===== config.mk =====
export PLATFORM = ihp-sg13g2
export DESIGN_NAME = pipe_control_unit
export DESIGN_NICKNAME = d
export VERILOG_FILES = /design/src/rtl/cpu_types_pkg.sv /design/src/rtl/ll_sc_link.sv /design/src/rtl/pipe_control_unit.sv
export SDC_FILE = /design/constraint.sdc
export NUM_CORES = 1
export LEC_CHECK = 0
export ABC_CLOCK_PERIOD_IN_PS = 2400
export BUFFER_PORTS_ARGS = -buffer_cell sg13g2_buf_2
export CORE_UTILIZATION = 35
export CTS_CLUSTER_SIZE = 7
export DETAILED_ROUTE_END_ITERATION = 16
export PLACE_DENSITY = 0.56
export SYNTH_ARGS = -nofsm -noshare
export SYNTH_HDL_FRONTEND = slang
export SYNTH_SLANG_ARGS = --single-unit

===== constraint.sdc =====
create_clock -name CLK -period 2.4 [get_ports CLK]
set_input_delay 0.12 -clock CLK [delete_from_list [all_inputs] [get_ports CLK]]
set_output_delay 0.12 -clock CLK [all_outputs]
set_load 0.05 [all_outputs]

===== src/rtl/cpu_types_pkg.sv =====
// Shared CPU types: opcode/funct encodings, ALU ops, decoded control word, memory FSM states.
// Latency: n/a (types and a pure combinational decode function).
// Backpressure: n/a.
package cpu_types_pkg;

    typedef enum logic [5:0] {
        OP_RTYPE = 6'h00,
        OP_J     = 6'h02,
        OP_JAL   = 6'h03,
        OP_BEQ   = 6'h04,
        OP_BNE   = 6'h05,
        OP_ADDI  = 6'h08,
        OP_ADDIU = 6'h09,
        OP_SLTI  = 6'h0a,
        OP_SLTIU = 6'h0b,
        OP_ANDI  = 6'h0c,
        OP_ORI   = 6'h0d,
        OP_XORI  = 6'h0e,
        OP_LUI   = 6'h0f,
        OP_LW    = 6'h23,
        OP_SW    = 6'h2b,
        OP_LL    = 6'h30,
        OP_SC    = 6'h38,
        OP_HALT  = 6'h3f
    } opcode_t;

    typedef enum logic [5:0] {
        F_SLL  = 6'h00,
        F_SRL  = 6'h02,
        F_JR   = 6'h08,
        F_ADD  = 6'h20,
        F_ADDU = 6'h21,
        F_SUB  = 6'h22,
        F_SUBU = 6'h23,
        F_AND  = 6'h24,
        F_OR   = 6'h25,
        F_XOR  = 6'h26,
        F_NOR  = 6'h27,
        F_SLT  = 6'h2a,
        F_SLTU = 6'h2b
    } funct_t;

    typedef enum logic [3:0] {
        ALU_SLL, ALU_SRL, ALU_ADD, ALU_SUB, ALU_AND,
        ALU_OR, ALU_XOR, ALU_NOR, ALU_SLT, ALU_SLTU
    } aluop_t;

    typedef enum logic {
        IDLE = 1'b0,
        DREQ = 1'b1
    } memfsm_t;

    typedef struct packed {
        aluop_t alu_op;
        logic   RegWrite;
        logic   MemtoReg;
        logic   Alusrc;
        logic   RegDest;
        logic   Shamt;
        logic   Ext;
        logic   LUI;
        logic   ImmtoReg;
        logic   beq;
        logic   bne;
        logic   Jump;
        logic   Jr;
        logic   Link;
    } ctrl_t;

    // Opcodes that the memory FSM treats specially.
    localparam opcode_t LL_OPCODE   = OP_LL;
    localparam opcode_t SC_OPCODE   = OP_SC;
    localparam opcode_t HALT_OPCODE = OP_HALT;

    // Datapath control decode. With LL/SC disabled, SC behaves as a plain SW
    // (no rt write-back); LL always decodes like LW.
    function automatic ctrl_t decode(opcode_t op, funct_t fn, logic llsc);
        ctrl_t c;
        c = '0;
        case (op)
            OP_RTYPE: begin
                c.RegWrite = 1'b1;
                c.RegDest  = 1'b1;
                case (fn)
                    F_SLL:         begin c.alu_op = ALU_SLL; c.Shamt = 1'b1; end
                    F_SRL:         begin c.alu_op = ALU_SRL; c.Shamt = 1'b1; end
                    F_JR:          begin c.Jr = 1'b1; c.RegWrite = 1'b0; end
                    F_ADD, F_ADDU: c.alu_op = ALU_ADD;
                    F_SUB, F_SUBU: c.alu_op = ALU_SUB;
                    F_AND:         c.alu_op = ALU_AND;
                    F_OR:          c.alu_op = ALU_OR;
                    F_XOR:         c.alu_op = ALU_XOR;
                    F_NOR:         c.alu_op = ALU_NOR;
                    F_SLT:         c.alu_op = ALU_SLT;
                    F_SLTU:        c.alu_op = ALU_SLTU;
                    default:       c.RegWrite = 1'b0;
                endcase
            end
            OP_J:     c.Jump = 1'b1;
            OP_JAL:   begin c.Jump = 1'b1; c.Link = 1'b1; c.RegWrite = 1'b1; end
            OP_BEQ:   begin c.beq = 1'b1; c.alu_op = ALU_SUB; end
            OP_BNE:   begin c.bne = 1'b1; c.alu_op = ALU_SUB; end
            OP_ADDI, OP_ADDIU: begin
                c.RegWrite = 1'b1; c.Alusrc = 1'b1; c.Ext = 1'b1; c.alu_op = ALU_ADD;
            end
            OP_SLTI:  begin c.RegWrite = 1'b1; c.Alusrc = 1'b1; c.Ext = 1'b1; c.alu_op = ALU_SLT; end
            OP_SLTIU: begin c.RegWrite = 1'b1; c.Alusrc = 1'b1; c.Ext = 1'b1; c.alu_op = ALU_SLTU; end
            OP_ANDI:  begin c.RegWrite = 1'b1; c.Alusrc = 1'b1; c.alu_op = ALU_AND; end
            OP_ORI:   begin c.RegWrite = 1'b1; c.Alusrc = 1'b1; c.alu_op = ALU_OR; end
            OP_XORI:  begin c.RegWrite = 1'b1; c.Alusrc = 1'b1; c.alu_op = ALU_XOR; end
            OP_LUI:   begin c.RegWrite = 1'b1; c.LUI = 1'b1; end
            OP_LW, OP_LL: begin
                c.RegWrite = 1'b1; c.MemtoReg = 1'b1; c.Alusrc = 1'b1; c.Ext = 1'b1;
                c.alu_op = ALU_ADD;
            end
            OP_SW:    begin c.Alusrc = 1'b1; c.Ext = 1'b1; c.alu_op = ALU_ADD; end
            OP_SC: begin
                c.Alusrc = 1'b1; c.Ext = 1'b1; c.alu_op = ALU_ADD;
                // rt receives the SC success flag, so SC writes back whether or not it passes.
                if (llsc) begin
                    c.RegWrite = 1'b1;
                    c.ImmtoReg = 1'b1;
                end
            end
            default: c = '0;
        endcase
        return c;
    endfunction

endpackage


===== src/rtl/ll_sc_link.sv =====
// Load-linked reservation tracker: one link address plus valid bit.
// Latency: updates on the clock edge after an LL/store completion or snoop.
// Backpressure: none; consumes completion and snoop strobes every cycle.
module ll_sc_link #(
    parameter int DATA_W = 32
) (
    input  logic              i_clk,
    input  logic              i_rst,
    input  logic              i_ll_done,
    input  logic              i_wr_done,
    input  logic [DATA_W-1:0] i_addr,
    input  logic              i_snoop_inv,
    input  logic [DATA_W-1:0] i_snoop_addr,
    output logic              o_link_valid,
    output logic [DATA_W-1:0] o_link_addr
);

    logic              r_link_valid;
    logic [DATA_W-1:0] r_link_addr;
    logic [DATA_W-1:0] w_cmp_addr;
    logic              w_kill;
    logic              w_valid_nxt;

    // A snoop landing in the same cycle as an LL completion is checked against
    // the address being linked, so the invalidate beats the new reservation.
    assign w_cmp_addr  = i_ll_done ? i_addr : r_link_addr;
    assign w_kill      = (i_snoop_inv && (i_snoop_addr == w_cmp_addr)) ||
                         (i_wr_done && (i_addr == r_link_addr));
    assign w_valid_nxt = (r_link_valid | i_ll_done) & ~w_kill;

    // Reservation register: set by LL completion, cleared by snoops or stores to the link.
    always_ff @(posedge i_clk or posedge i_rst) begin
        if (i_rst) begin
            r_link_valid <= 1'b0;
            r_link_addr  <= '0;
        end else begin
            if (i_ll_done) begin
                r_link_addr <= i_addr;
            end
            r_link_valid <= w_valid_nxt;
        end
    end

    assign o_link_valid = r_link_valid;
    assign o_link_addr  = r_link_addr;

endmodule


===== src/rtl/pipe_control_unit.sv =====
// Pipeline control: instruction decode, data-memory request FSM, LL/SC, halt and watchdog.
// Latency: decode and request issue combinational; FSM/flags update on the next edge.
// Backpressure: PCWait stalls fetch while a data request waits for dhit.
module pipe_control_unit
    import cpu_types_pkg::*;
#(
    parameter int DATA_W   = 32,
    parameter int LLSC_EN  = 1,
    parameter int MAX_WAIT = 255
) (
    input  logic              CLK,
    input  logic              RST,
    input  logic [DATA_W-1:0] instr,
    input  logic              ihit,
    input  logic              dhit,
    input  logic [DATA_W-1:0] daddr,
    input  logic              snoop_inv,
    input  logic [DATA_W-1:0] snoop_addr,
    output ctrl_t             ctrl,
    output logic              dRead,
    output logic              dWrite,
    output logic              PCWait,
    output logic              sc_result,
    output logic              halt,
    output logic              mem_timeout
);

    localparam int               CNT_W   = (MAX_WAIT < 1) ? 1 : $clog2(MAX_WAIT + 1);
    localparam logic [CNT_W-1:0] CNT_MAX = CNT_W'(MAX_WAIT);
    localparam logic             LLSC    = (LLSC_EN != 0);

    memfsm_t           r_state;
    logic              r_rd, r_wr, r_ll, r_sc;
    logic [DATA_W-1:0] r_addr;
    logic [CNT_W-1:0]  r_cnt;
    logic              r_halt, r_timeout;

    opcode_t           w_op;
    funct_t            w_fn;
    logic              w_unused;
    logic              w_is_lw, w_is_sw, w_is_ll, w_is_sc, w_sc_pass, w_memop;
    logic              w_rd, w_wr, w_ll, w_sc, w_done;
    logic [DATA_W-1:0] w_addr;
    logic [CNT_W-1:0]  w_cnt_nxt;
    logic              w_link_valid;
    logic [DATA_W-1:0] w_link_addr;

    assign w_op     = opcode_t'(instr[31:26]);
    assign w_fn     = funct_t'(instr[5:0]);
    assign w_unused = ^instr[25:6];

    // Without LL/SC, LL is an ordinary load and SC an ordinary store.
    assign w_is_lw   = (w_op == OP_LW) || (!LLSC && (w_op == LL_OPCODE));
    assign w_is_sw   = (w_op == OP_SW) || (!LLSC && (w_op == SC_OPCODE));
    assign w_is_ll   = LLSC && (w_op == LL_OPCODE);
    assign w_is_sc   = LLSC && (w_op == SC_OPCODE);
    assign w_sc_pass = w_is_sc && w_link_valid && (daddr == w_link_addr);
    assign w_memop   = ihit && (w_is_lw || w_is_sw || w_is_ll || w_sc_pass) && !r_halt;

    // Request select: issue straight from decode in IDLE, replay latched request in DREQ.
    always_comb begin
        w_rd   = 1'b0;
        w_wr   = 1'b0;
        w_ll   = 1'b0;
        w_sc   = 1'b0;
        w_addr = daddr;
        if (r_state == DREQ) begin
            w_rd   = r_rd;
            w_wr   = r_wr;
            w_ll   = r_ll;
            w_sc   = r_sc;
            w_addr = r_addr;
        end else if (w_memop) begin
            w_rd = w_is_lw | w_is_ll;
            w_wr = w_is_sw | w_sc_pass;
            w_ll = w_is_ll;
            w_sc = w_is_sc;
        end
        if (RST) begin
            w_rd = 1'b0;
            w_wr = 1'b0;
            w_ll = 1'b0;
            w_sc = 1'b0;
        end
    end

    assign w_done    = (w_rd | w_wr) & dhit;
    assign w_cnt_nxt = (r_cnt == CNT_MAX) ? r_cnt : r_cnt + 1'b1;

    // Memory FSM with watchdog and sticky halt/timeout flags.
    always_ff @(posedge CLK or posedge RST) begin
        if (RST) begin
            r_state   <= IDLE;
            r_rd      <= 1'b0;
            r_wr      <= 1'b0;
            r_ll      <= 1'b0;
            r_sc      <= 1'b0;
            r_addr    <= '0;
            r_cnt     <= '0;
            r_halt    <= 1'b0;
            r_timeout <= 1'b0;
        end else begin
            if (ihit && (w_op == HALT_OPCODE)) begin
                r_halt <= 1'b1;
            end
            case (r_state)
                IDLE: begin
                    r_cnt <= '0;
                    if (w_memop && !dhit) begin
                        r_state <= DREQ;
                        r_rd    <= w_rd;
                        r_wr    <= w_wr;
                        r_ll    <= w_ll;
                        r_sc    <= w_sc;
                        r_addr  <= daddr;
                    end
                end
                DREQ: begin
                    r_cnt <= w_cnt_nxt;
                    // Timeout only flags the stall; the request keeps waiting for dhit.
                    if (w_cnt_nxt == CNT_MAX) begin
                        r_timeout <= 1'b1;
                    end
                    if (dhit) begin
                        r_state <= IDLE;
                    end
                end
                default: r_state <= IDLE;
            endcase
        end
    end

    generate
        if (LLSC_EN != 0) begin : g_link
            ll_sc_link #(.DATA_W(DATA_W)) u_link (
                .i_clk        (CLK),
                .i_rst        (RST),
                .i_ll_done    (w_ll & w_done),
                .i_wr_done    (w_wr & w_done),
                .i_addr       (w_addr),
                .i_snoop_inv  (snoop_inv),
                .i_snoop_addr (snoop_addr),
                .o_link_valid (w_link_valid),
                .o_link_addr  (w_link_addr)
            );
        end else begin : g_no_link
            assign w_link_valid = 1'b0;
            assign w_link_addr  = '0;
        end
    endgenerate

    assign ctrl        = (ihit && !RST) ? decode(w_op, w_fn, LLSC) : '0;
    assign dRead       = w_rd;
    assign dWrite      = w_wr;
    assign PCWait      = (w_rd | w_wr) & ~dhit;
    assign sc_result   = w_sc & dhit;
    assign halt        = r_halt;
    assign mem_timeout = r_timeout;

endmodule


**After elaboration in Yosys (flattened, before gate mapping)**

Index checks and enable logic that the tools add are counted.

- Add/subtract/negate cells: 1
- Eq/ne operators: 34
- Mux-type cells: 37
- Bitwise operators: 13
- Reductions and logical operators: 31

Operators with widths:

| cell | count |
|---|---|
| 32-bit == test | 3 |
| 6-bit == test, second input constant | 15 |
| 32-bit 2-to-1 mux | 2 |
| 6-bit by 4-bit == test with 1-bit output, second input constant | 9 |
| 4-bit case mux with 9 select lines | 1 |
| 4-bit case mux with 8 select lines | 1 |
| 1-bit 2-to-1 mux | 27 |
| 12-bit OR reduction | 2 |
| 6-bit by 2-bit == test with 1-bit output, second input constant | 3 |
| 17-bit 2-to-1 mux | 1 |
| 8-bit == test, second input constant | 2 |
| 8-bit case mux with 2 select lines | 1 |
| 6-bit by 3-bit == test with 1-bit output, second input constant | 2 |
| 6-bit logical NOT | 2 |
| 2-bit OR reduction | 6 |
| 11-bit OR reduction | 1 |
| 1-bit logical AND | 9 |
| 8-bit by 1-bit adder with 8-bit output, second input constant | 1 |
| 8-bit 2-to-1 mux | 1 |
| 8-bit OR reduction | 1 |
| 1-bit AND | 6 |
| 6-bit OR reduction | 1 |
| 1-bit logical OR | 4 |
| 1-bit OR | 4 |
| 5 further kinds | 11 |

- Register bits: 80
- Input port bits: 101
- Output and inout bits: 23
- Word-level logic and storage cells: 127

**Logic depth before layout (Yosys ltp)**

Gate-level depths: netlist (run 1).

- Depth after elaboration: 18
- Gate-level depth with buffers: 12
- Depth with buffers taken out: 8

**Hierarchy**

Synthesis (run 1) repeated with hierarchy kept, for this count alone.

- Cell total of the unflattened synthesis: 514
- Area total of the unflattened synthesis: 9643.5 µm²

By module, submodules not included:

| module | times used | cells an instance | area each (µm²) | sequential area each (µm²) |
|---|---|---|---|---|
| pipe_control_unit | 1 | 349 | 6049.1 | 2302.5 |
| ll_sc_link | 1 | 165 | 3594.3 | 1616.6 |

**Worst setup path before layout (run 1)**

OpenSTA, ideal clock, no wires.

- Kind: input to output
- Start: in RST
- End: out ctrl[10] in the netlist's numbering
- Arrival time: 2512 ps
- Required time: 2280 ps
- Path slack: -232 ps
- Cell stages on the path: 5
- Path through: buf_4 -> inv_1 -> nand2_1 -> a21oi_1 -> or2_1

RTL lines:

| what | RTL line | source |
|---|---|---|
| from (decl) | pipe_control_unit.sv:12 | `input logic RST,` |
| to (decl) | pipe_control_unit.sv:19 | `output ctrl_t ctrl,` |

**Worst setup path in the final report (run 1)**

- Start: in dhit
- End: reg g_link.u_link.r_link_valid (netlist: g_link.u_link.o_link_valid)

- Word-level cells in the longest chain between the ends: 8
- Elaborated cells between the ends (all ways): 11
- Classes of those cells: eq/ne (1); mux (1); bitwise (6); reduce/logical (3)

RTL lines:

| what | RTL line | source |
|---|---|---|
| from (decl) | pipe_control_unit.sv:15 | `input logic dhit,` |
| 1-bit AND | pipe_control_unit.sv:87 | `assign w_done = (w_rd \| w_wr) & dhit;` |
| 1-bit AND | pipe_control_unit.sv:138 | `.i_ll_done (w_ll & w_done),` |
| 32-bit 2-to-1 mux | - |  |
| net g_link.u_link.w_cmp_addr[12] | ll_sc_link.sv:20 | `logic [DATA_W-1:0] w_cmp_addr;` |
| 32-bit == test | ll_sc_link.sv:27 | `assign w_kill = (i_snoop_inv && (i_snoop_addr == w_cmp_addr)) \|\|` |
| 1-bit logical AND | ll_sc_link.sv:27 |  |
| 1-bit logical OR | ll_sc_link.sv:27 |  |
| 1-bit NOT | ll_sc_link.sv:29 | `assign w_valid_nxt = (r_link_valid \| i_ll_done) & ~w_kill;` |
| 1-bit AND | ll_sc_link.sv:29 |  |
| net g_link.u_link.w_valid_nxt | ll_sc_link.sv:22 | `logic w_valid_nxt;` |
| to (signal assigned) | ll_sc_link.sv:40 | `r_link_valid <= w_valid_nxt;` |
| to (decl) | ll_sc_link.sv:18 | `logic r_link_valid;` |

The timed path passes the listed nets, and every way through them passes these cells.
A chain may end at the register's enable or synchronous reset.

==> results of run 1 <==
## cells in the final DEF (no fill, tap or decap), types with 13 or more instances in the layout
cell / Yosys / layout
a21oi_1: 20 / 20
buf_1: 6 / 35
buf_16: 2 / 16
buf_2: 2 / 107
dfrbpq_1: 80 / 80
inv_1: 20 / 19
mux2_1: 92 / 92
nand2_1: 13 / 13
nand4_1: 24 / 24
nor2_1: 20 / 20
nor3_1: 14 / 14
nor4_1: 13 / 13
xnor2_1: 88 / 88
## state kept, by name, indices dropped and copies added (netlist names)
register	flops
g_link.u_link.o_link_addr	32
g_link.u_link.o_link_valid	1
halt	1
mem_timeout	1
r_addr	32
r_cnt	8
r_ll	1
r_rd	1
r_sc	1
r_state	1
r_wr	1
## final cells by class
type | count | area [µm²]
sequential | 80 | 3920
fill | 1591 | 14800
timing repair buffer | 147 | 1310
inverter | 20 | 111
multi-input combinational | 366 | 4900
clock buffer | 17 | 749
## worst paths after layout
path | slack [ns] | to | cells past startpoint
max | 0.40 | g_link.u_link.o_link_valid$_DFF_PP0_ | 12
min | 0.03 | r_addr[18]$_DFFE_PP0P_ | 2
max reg2reg | 0.41 | g_link.u_link.o_link_valid$_DFF_PP0_ | 10
min reg2reg | 0.28 | mem_timeout$_DFFE_PP0P_ | 1
max in group asynchronous | 1.30 | r_addr[10]$_DFFE_PP0P_ | 6
min in group asynchronous | 0.09 | halt$_DFFE_PP0P_ | 2
## repair_timing
item,CTS,global route
setup buffers,0,0
endpoints found under the hold margin,1,4
gates resized for setup,0,0
hold buffers,1,4
## Yosys cell counts, types with 6 or more instances
master	n
buf_1	6
nand2_1	13
buf_8	6
nand4_1	24
nand3_1	8
nor3_1	14
mux2_2	11
xnor2_1	88
and2_1	8
dfrbpq_1	80
buf_4	8
nor4_1	13
a21oi_1	20
nand2b_1	8
inv_1	20
nor2_1	20
o21ai_1	11
mux2_1	92
## per-layer routing
metal	vias up	global-route usage [%]	part of all wire, %
Metal3	37	12.1	49
Metal1	2067	-	-
Metal5	-	0	0
Metal4	0	0	1.3
Metal2	1827	15.8	49
## stage by stage
stage	area, µm²	utilization (%)
6_report	11000	42.5
5_1_grt	11000	42.5
4_1_cts	10900	42.3
3_5_place_dp	10200	39.3
3_3_place_gp	10200	39.3
2_1_floorplan	9340	-
## power by group
group / switching, mW / internal (mW)
logic: 0.190 / 0.213
clock network: 0.431 / 0.997
registers: 0.0585 / 1.99
total: 0.680 / 3.20
## critical path: stages
cell and delay, ns:
dlygate4sd3_1 0.34, buf_2 0.12, nand2b_1 0.11, nor3_1 0.14, a21o_2 0.24, buf_1 0.20, buf_2 0.17, mux2_2 0.20
xnor2_1 0.09, nand4_1 0.12, nor4_1 0.20, a221oi_1 0.11
## logic make-up after synthesis
family,Yosys count
compound gates,43
xor+xnor,93
buf+inv,44
flops,80
mux,103
simple gates,127
==> impl_metrics.toml, run 1 <==
[drt]
dr_wl_metal4_um = 263
first_pass_iters = 4
drt_iter0_markers = 133
wl_metal3_mm = 9.77
post_drt_wl_per_cell_um = 31.4
drcViolationCount = 0
wl_metal2_mm = 9.74
vias_per_cell = 6.24
ant_nets = 0
route.vias.total = 3931
drt-total-wl_mm = 19.8

[global_route]
grt_pass1_wl_mm = 30.1
first_global_vias = 4363
antenna_found_initial = 0
grt_max_degree = 17
track_usage_pct = 6.91
grt-ovfl-total = 0

[clock_network]
cts_made_buffers = 17
clockRootBuffer = "buf_8"
clk_path_buf_depth = 2
clk_latency_ns = 0.31
clock_sinks = 80
htree_levels = 4
clk_pin_slew_ns = 0.03
tritoncts = "done"

[synth]
synth.area.mux_share_pct = 20.2
syn_inst = 490
synth_nets = 591
synth_seq_cells = 80
synth_area_per_cell_um2 = 19.1
yosys_warnings = 1
synth_flop_cell = "dfrbpq_1"
synth_area_leader_cell = "dfrbpq_1"
ys_seq_area_share_pct = 42.0
synth-compound-area-share_pct = 4.62
yosysUniqueCellTypes = 36
yosysTopAreaCellShare_pct = 42.0
synthTopCellsByArea = "dfrbpq_1, mux2_1, xnor2_1, nand4_1, mux2_2"
synth_area_um2 = 9340
synth_comb_area_leader = "multiplexers"
synthSimpleGateAreaFrac_pct = 13.2
synthXorXnorAreaFrac_pct = 14.5

[worst_setup_path]
worstPathRequired_ns = 2.57
crit_start = "dhit"
startpoint_type = "input pin"
r2r-start = "r_state$_DFF_PP0_"
critPathKind = "in2reg"
crit_arrival_ns = 2.16
critPathMaxFanout = 8
crit_path_end_kind = "flip-flop"

[sta]
rsz0062_at_grt = "no"
skew_ns = 0.0120
whs_ns = 0.0283
fin_tns_setup_ns = 0
setup_viol = 0
min_period_ns = 2.00
finalMaxSlewViolations = 0
tightest_slew_ns = 0.279
finalCritPeriodShare_pct = 83.2
hold_violations = 0
fmax_ghz = 0.501
drv_fanout = 1
max_slew_margin_pct = 88.9
setup_ws_ns = 0.403

[run_status]
violations = "fanout limit"
status = "complete, but fails checks"

[flow_run]
maxCapViolCount = 0

[floorplanning]
core_um2 = 25800
die-area_um2 = 39300
taps = 0
num_rows = 42
io-pin-count = 124
dieHeight_um = 198
initial_core_util_pct = 36.1
die_w_um = 198

[hold_path]
hold_path_startpoint = "daddr[18]"
hp-class = "in2reg"

[placed_design]
hpwl_mm = 16.2
preCtsSetupSlack_ns = 0.365
finalWeightedCongestion = 0.518
place_inst = 608
numPortBuffers = 103

[layout]
drive_gt1_share_pct = 22.9
synthToLayoutAreaGrowth_pct = 17.6
nNetsFinal = 733
final_cell_count_no_fill = 630
antenna_cells = 0

[power_and_ir_drop]
p_leak_nw = 991
p_per_area_nw_per_um2 = 353
ir_drop_v = 0.00505
power_mw = 3.88
Note: power is estimated with default switching activity, not from simulation.
==> inputs of run 2 (changes only) <==
--- a/config.mk
+++ b/config.mk
@@ -5,7 +5,7 @@
 export SDC_FILE = /design/constraint.sdc
 export NUM_CORES = 1
 export LEC_CHECK = 0
-export ABC_CLOCK_PERIOD_IN_PS = 2400
+export ABC_CLOCK_PERIOD_IN_PS = 1700
 export BUFFER_PORTS_ARGS = -buffer_cell sg13g2_buf_2
 export CORE_UTILIZATION = 35
 export CTS_CLUSTER_SIZE = 7
==> constraint.sdc (replaced) <==
create_clock -name CLK -period 1.7 [get_ports CLK]
set_input_delay 0.085 -clock CLK [delete_from_list [all_inputs] [get_ports CLK]]
set_output_delay 0.085 -clock CLK [all_outputs]
set_load 0.05 [all_outputs]
==> impl_metrics.toml, run 2 (synthesis results as in run 1) <==
[global_route]
grt_pass1_wl_mm = 32.0
grt-ovfl-total = 0
track_usage_pct = 7.27
grt_max_degree = 17
first_global_vias = 4775
antenna_found_initial = 0

[worst_setup_path]
r2r_setup_slack_ns = -0.01
critPathMaxFanout = 6
startpoint_type = "flip-flop"
crit_path_end_kind = "flip-flop"
r2r-start = "g_link.u_link.o_link_addr[3]$_DFF_PP0_"
r2r_end = "r_addr[9]$_DFFE_PP0P_"
critPathKind = "reg2reg"
crit_arrival_ns = 1.88
r2r_cells = 12
worstPathRequired_ns = 1.87

[sta]
fmax_ghz = 0.585
drv_fanout = 1
min_period_ns = 1.71
finalMaxSlewViolations = 0
rsz0062_at_grt = "yes"
setup_viol = 5
hold_violations = 0
whs_ns = 0.0129
skew_ns = 0.0100
tightest_slew_ns = 0.291
setup_ws_ns = -0.0108
max_slew_margin_pct = 88.4
finalCritPeriodShare_pct = 101

[hold_path]
hold_path_startpoint = "daddr[1]"
min_to = "r_addr[1]$_DFFE_PP0P_"
hp-class = "in2reg"
whs_path_depth = 2

[clock_network]
htree_levels = 4
clk_path_buf_depth = 2
clock_sinks = 80
cts_made_buffers = 17
clk_latency_ns = 0.30
clockRootBuffer = "buf_8"
clk_pin_slew_ns = 0.03
tritoncts = "done"

[power_and_ir_drop]
p_leak_nw = 944
ir_drop_v = 0.0147
p_per_area_nw_per_um2 = 453

[layout]
final_common_cell = "buf_2"
synthToLayoutAreaGrowth_pct = 31.0
fin_area_um2 = 12200
antenna_cells = 0
final_core_util_pct = 47.4
nNetsFinal = 812
layout_common_cells = "buf_2, mux2_1, xnor2_1"
drive_gt1_share_pct = 25.2

[floorplanning]
taps = 0
num_rows = 42
initial_core_util_pct = 36.1
dieHeight_um = 198
core_um2 = 25800
die_w_um = 198
io-pin-count = 124
die-area_um2 = 39300

[drt]
first_pass_iters = 4
wl_metal3_mm = 10.0
wl_metal2_mm = 11.0
drt-total-wl_mm = 21.4
vias_per_cell = 6.04
drt_iter0_markers = 203
route.vias.total = 4280
drcViolationCount = 0
post_drt_wl_per_cell_um = 30.1
dr_wl_metal4_um = 292
ant_nets = 0

[run_status]
status = "complete, but fails checks"
violations = "fanout limit, setup timing"

[placed_design]
placed_cell_area_um2 = 10700
numPortBuffers = 103
finalWeightedCongestion = 0.511
hpwl_mm = 17.2
preCtsSetupSlack_ns = -0.114

[flow_run]
maxCapViolCount = 0
## run 2: cell types whose count changed in the layout (fill, tap and decap cells not counted), sizes merged
cell         change
buf             +61
dlygate4sd3     +18
## run 2: worst max-delay path by stage
stage	start	to	depth (start not counted)
finish	g_link.u_link.o_link_addr[3]$_DFF_PP0_	r_addr[9]$_DFFE_PP0P_	12
global route	r_state$_DFF_PP0_	g_link.u_link.o_link_valid$_DFF_PP0_	10
CTS	g_link.u_link.o_link_addr[19]$_DFF_PP0_	sc_result	11
detailed placement	instr[28]	g_link.u_link.o_link_valid$_DFF_PP0_	10
global placement	instr[28]	g_link.u_link.o_link_valid$_DFF_PP0_	10
floorplan	halt$_DFFE_PP0P_	g_link.u_link.o_link_valid$_DFF_PP0_	9
## run 2: final cells by class
type / instances / area [µm²]
repair buffers: 226 / 2470
inverters: 20 / 116
fillers: 1505 / 13600
flip-flops and latches: 80 / 3930
clock buffers: 17 / 749
multi-input cells: 366 / 4970
## run 2: critical path, stage by stage, from the launching register on
cell and delay, ns:
dfrbpq_2 0.19, xnor2_1 0.09, nand4_1 0.20, buf_1 0.12
nor4_2 0.09, and3_2 0.18, inv_2 0.03, a21oi_2 0.08
buf_1 0.08, nand3_1 0.14, buf_8 0.15, buf_4 0.10
mux2_1 0.13
## run 2: repair_timing
item	4_1_cts	5_1_grt
pin swaps	15	23
setup endpoints to repair	33	40
hold buffers	15	8
hold endpoints to repair	15	8
setup buffers	4	6
resized for setup	23	16
## run 2: where the power goes
group	total, mW	internal [mW]	switching (mW)
Combinational	0.646	0.351	0.295
Clock	2.01	1.41	0.607
Sequential	2.89	2.81	0.0815
Total	5.55	4.56	0.984
## run 2: per-stage QoR
step	setup TNS, ns	power [mW]	std cells
final	-0.0228	5.55	709
after global routing	-3.93	5.73	709
after CTS	-0.548	5.57	695
after detailed placement	-1.61	3.51	659
after global placement	-1.49	3.50	659
after floorplan	0	3.27	490
## run 2: layer usage
metal,track usage [%],vias to the layer above,share of wire [%]
Metal5,0,-,0
Metal4,0.214,0,1.4
Metal3,12.1,47,47
Metal2,17.4,2000,52
Metal1,-,2233,-
==> inputs of run 3 (changes only) <==
--- a/config.mk
+++ b/config.mk
@@ -7,10 +7,12 @@
 export LEC_CHECK = 0
 export ABC_CLOCK_PERIOD_IN_PS = 1700
 export BUFFER_PORTS_ARGS = -buffer_cell sg13g2_buf_2
+export CELL_PAD_IN_SITES_DETAIL_PLACEMENT = 0
+export CELL_PAD_IN_SITES_GLOBAL_PLACEMENT = 1
 export CORE_UTILIZATION = 35
 export CTS_CLUSTER_SIZE = 7
 export DETAILED_ROUTE_END_ITERATION = 16
-export PLACE_DENSITY = 0.56
+export PLACE_DENSITY = 0.68
 export SYNTH_ARGS = -nofsm -noshare
 export SYNTH_HDL_FRONTEND = slang
 export SYNTH_SLANG_ARGS = --single-unit
==> impl_metrics.toml, run 3 (synthesis results as in run 1) <==
[worst_setup_path]
worst_path_max_delay_cell = "dfrbpq_1"
crit_path_end_kind = "output port"
critPathKind = "reg2out"
crit_buf_inv = 3
crit_family = "simple AND/OR/NAND/NOR gates"
crit_arrival_ns = 1.66
critPathMaxFanout = 3
startpoint_type = "flip-flop"
r2r_setup_slack_ns = -0.02
worstPathRequired_ns = 1.62
r2r_end = "r_addr[23]$_DFFE_PP0P_"
r2r-start = "g_link.u_link.o_link_addr[13]$_DFF_PP0_"
r2r_cells = 11
cp_cell_sequence = "xnor2_1, nand4_1, nor4_2, and3_2, inv_2, a21oi_2, buf_2, a22oi_1, nor2_2, buf_8"
cpPeakStageDelay_ns = 0.20

[clock_network]
clk_path_buf_depth = 2
clk_pin_slew_ns = 0.03
clockRootBuffer = "buf_8"
clk_latency_ns = 0.30
htree_levels = 4
clock_sinks = 80
tritoncts = "done"
cts_made_buffers = 17

[global_route]
grt-ovfl-total = 0
track_usage_pct = 7.44
antenna_found_initial = 0
grt_pass1_wl_mm = 32.7
grt_max_degree = 17
first_global_vias = 4744

[sta]
fmax_ghz = 0.572
skew_ns = 0.00859
drv_fanout = 1
finalCritPeriodShare_pct = 103
setup_ws_ns = -0.0489
min_period_ns = 1.75
rsz0062_at_grt = "yes"
setup_viol = 32
hold_violations = 0
finalMaxSlewViolations = 0
max_slew_margin_pct = 89.5
tightest_slew_ns = 0.263

[power_and_ir_drop]
p_per_area_nw_per_um2 = 454
ir_drop_v = 0.00988
pwr-share-comb_pct = 11.6
p_int_mw = 4.56
seqPwrFrac_pct = 52.0
p_clk_share_pct = 36.4
netSwitchingPower_mw = 0.987
switching_share_pct = 17.8
power_mw = 5.55
p_leak_nw = 944

[run_status]
violations = "fanout limit, setup timing"
status = "complete, but fails checks"

[drt]
vias_per_cell = 5.97
drt-total-wl_mm = 21.5
drt_iter0_markers = 224
route.vias.total = 4263
first_pass_iters = 4
ant_nets = 0
dr_wl_metal4_um = 257
wl_metal3_mm = 9.69
drcViolationCount = 0
post_drt_wl_per_cell_um = 30.1
wl_metal2_mm = 11.5

[layout]
layout_common_cells = "buf_2, mux2_1, xnor2_1"
antenna_cells = 0
fin_area_um2 = 12200
nNetsFinal = 817
synthToLayoutAreaGrowth_pct = 31.1
final_common_cell = "buf_2"
drive_gt1_share_pct = 25.2

[placed_design]
finalWeightedCongestion = 0.500
hpwl_mm = 17.2
numPortBuffers = 103
placed_cell_area_um2 = 10700

[hold_path]
min_to = "r_addr[3]$_DFFE_PP0P_"
hold_path_startpoint = "daddr[3]"
whs_path_depth = 2
hp-class = "in2reg"

[floorplanning]
initial_core_util_pct = 36.1
dieHeight_um = 198
num_rows = 42
taps = 0
io-pin-count = 124
core_um2 = 25800
die_w_um = 198
die-area_um2 = 39300

[flow_run]
maxCapViolCount = 0
run 3: cell count changes in the layout (fill, tap and decap cells not counted), sizes merged:
| cell | before | now |
|---|---|---|
| buf | 220 | 224 |
| dlygate4sd3 | 23 | 24 |
run 3: cell type report:
type / count / area (µm²)
Clock buffer: 17 / 749
Fill cell: 1486 / 13600
Sequential cell: 80 / 3920
Multi-Input combinational cell: 366 / 4980
Timing Repair Buffer: 231 / 2470
Inverter: 20 / 116
run 3: repair_timing:
item                                   CTS  global route
resized for setup                       22            13
pin swaps                               16            27
endpoints found under the hold margin   18             6
hold buffers                            18             6
setup endpoints to repair                8            41
setup buffers                           13             9
run 3: layer usage:
metal   track usage (%)  vias to the layer above  share of wire (%)
Metal5                0                        -               0.22
Metal4           0.0787                        4                1.2
Metal3             12.2                       57                 45
Metal2             18.1                     1967                 53
Metal1                -                     2235                  -
run 3: worst max path at each step:
stage	start	end	depth (start not counted)
after CTS	g_link.u_link.o_link_addr[8]$_DFF_PP0_	sc_result	10
after detailed placement	instr[28]	g_link.u_link.o_link_valid$_DFF_PP0_	11
after floorplan	halt$_DFFE_PP0P_	g_link.u_link.o_link_valid$_DFF_PP0_	9
final	g_link.u_link.o_link_addr[13]$_DFF_PP0_	sc_result	10
after global placement	r_state$_DFF_PP0_	g_link.u_link.o_link_valid$_DFF_PP0_	10
after global routing	g_link.u_link.o_link_addr[8]$_DFF_PP0_	sc_result	10
run 3: metrics by stage:
stage	hold slack [ns]	cells	utilization (%)	TNS [ns]	worst slack (ns)
after floorplan	0.141	490	-	0	0.0649
after global placement	0.275	654	41.4	-0.173	-0.0848
after detailed placement	0.277	655	41.4	-0.448	-0.258
after CTS	0.0000387	703	46.4	-0.0425	-0.0425
after global routing	0.00967	714	47.4	-3.49	-0.150
final	0.0148	714	47.4	-0.304	-0.0489
run 3: power by group through the flow:
stage	registers (mW)	clock network (mW)	logic, mW
after detailed placement	2.91	0	0.597
final	2.89	2.02	0.647
after global routing	2.90	2.14	0.709
after floorplan	2.89	0	0.375
after global placement	2.90	0	0.594
after CTS	2.89	2.05	0.636
run 3: worst register-to-register path, stage by stage, from the launching register on:
cell and delay (ns):
dfrbpq_1 0.20, xnor2_1 0.17, nand4_1 0.15, nor4_2 0.17
and3_2 0.19, inv_2 0.04, a21oi_2 0.08, buf_1 0.09
nand3_1 0.14, buf_8 0.13, buf_8 0.09, mux2_1 0.14
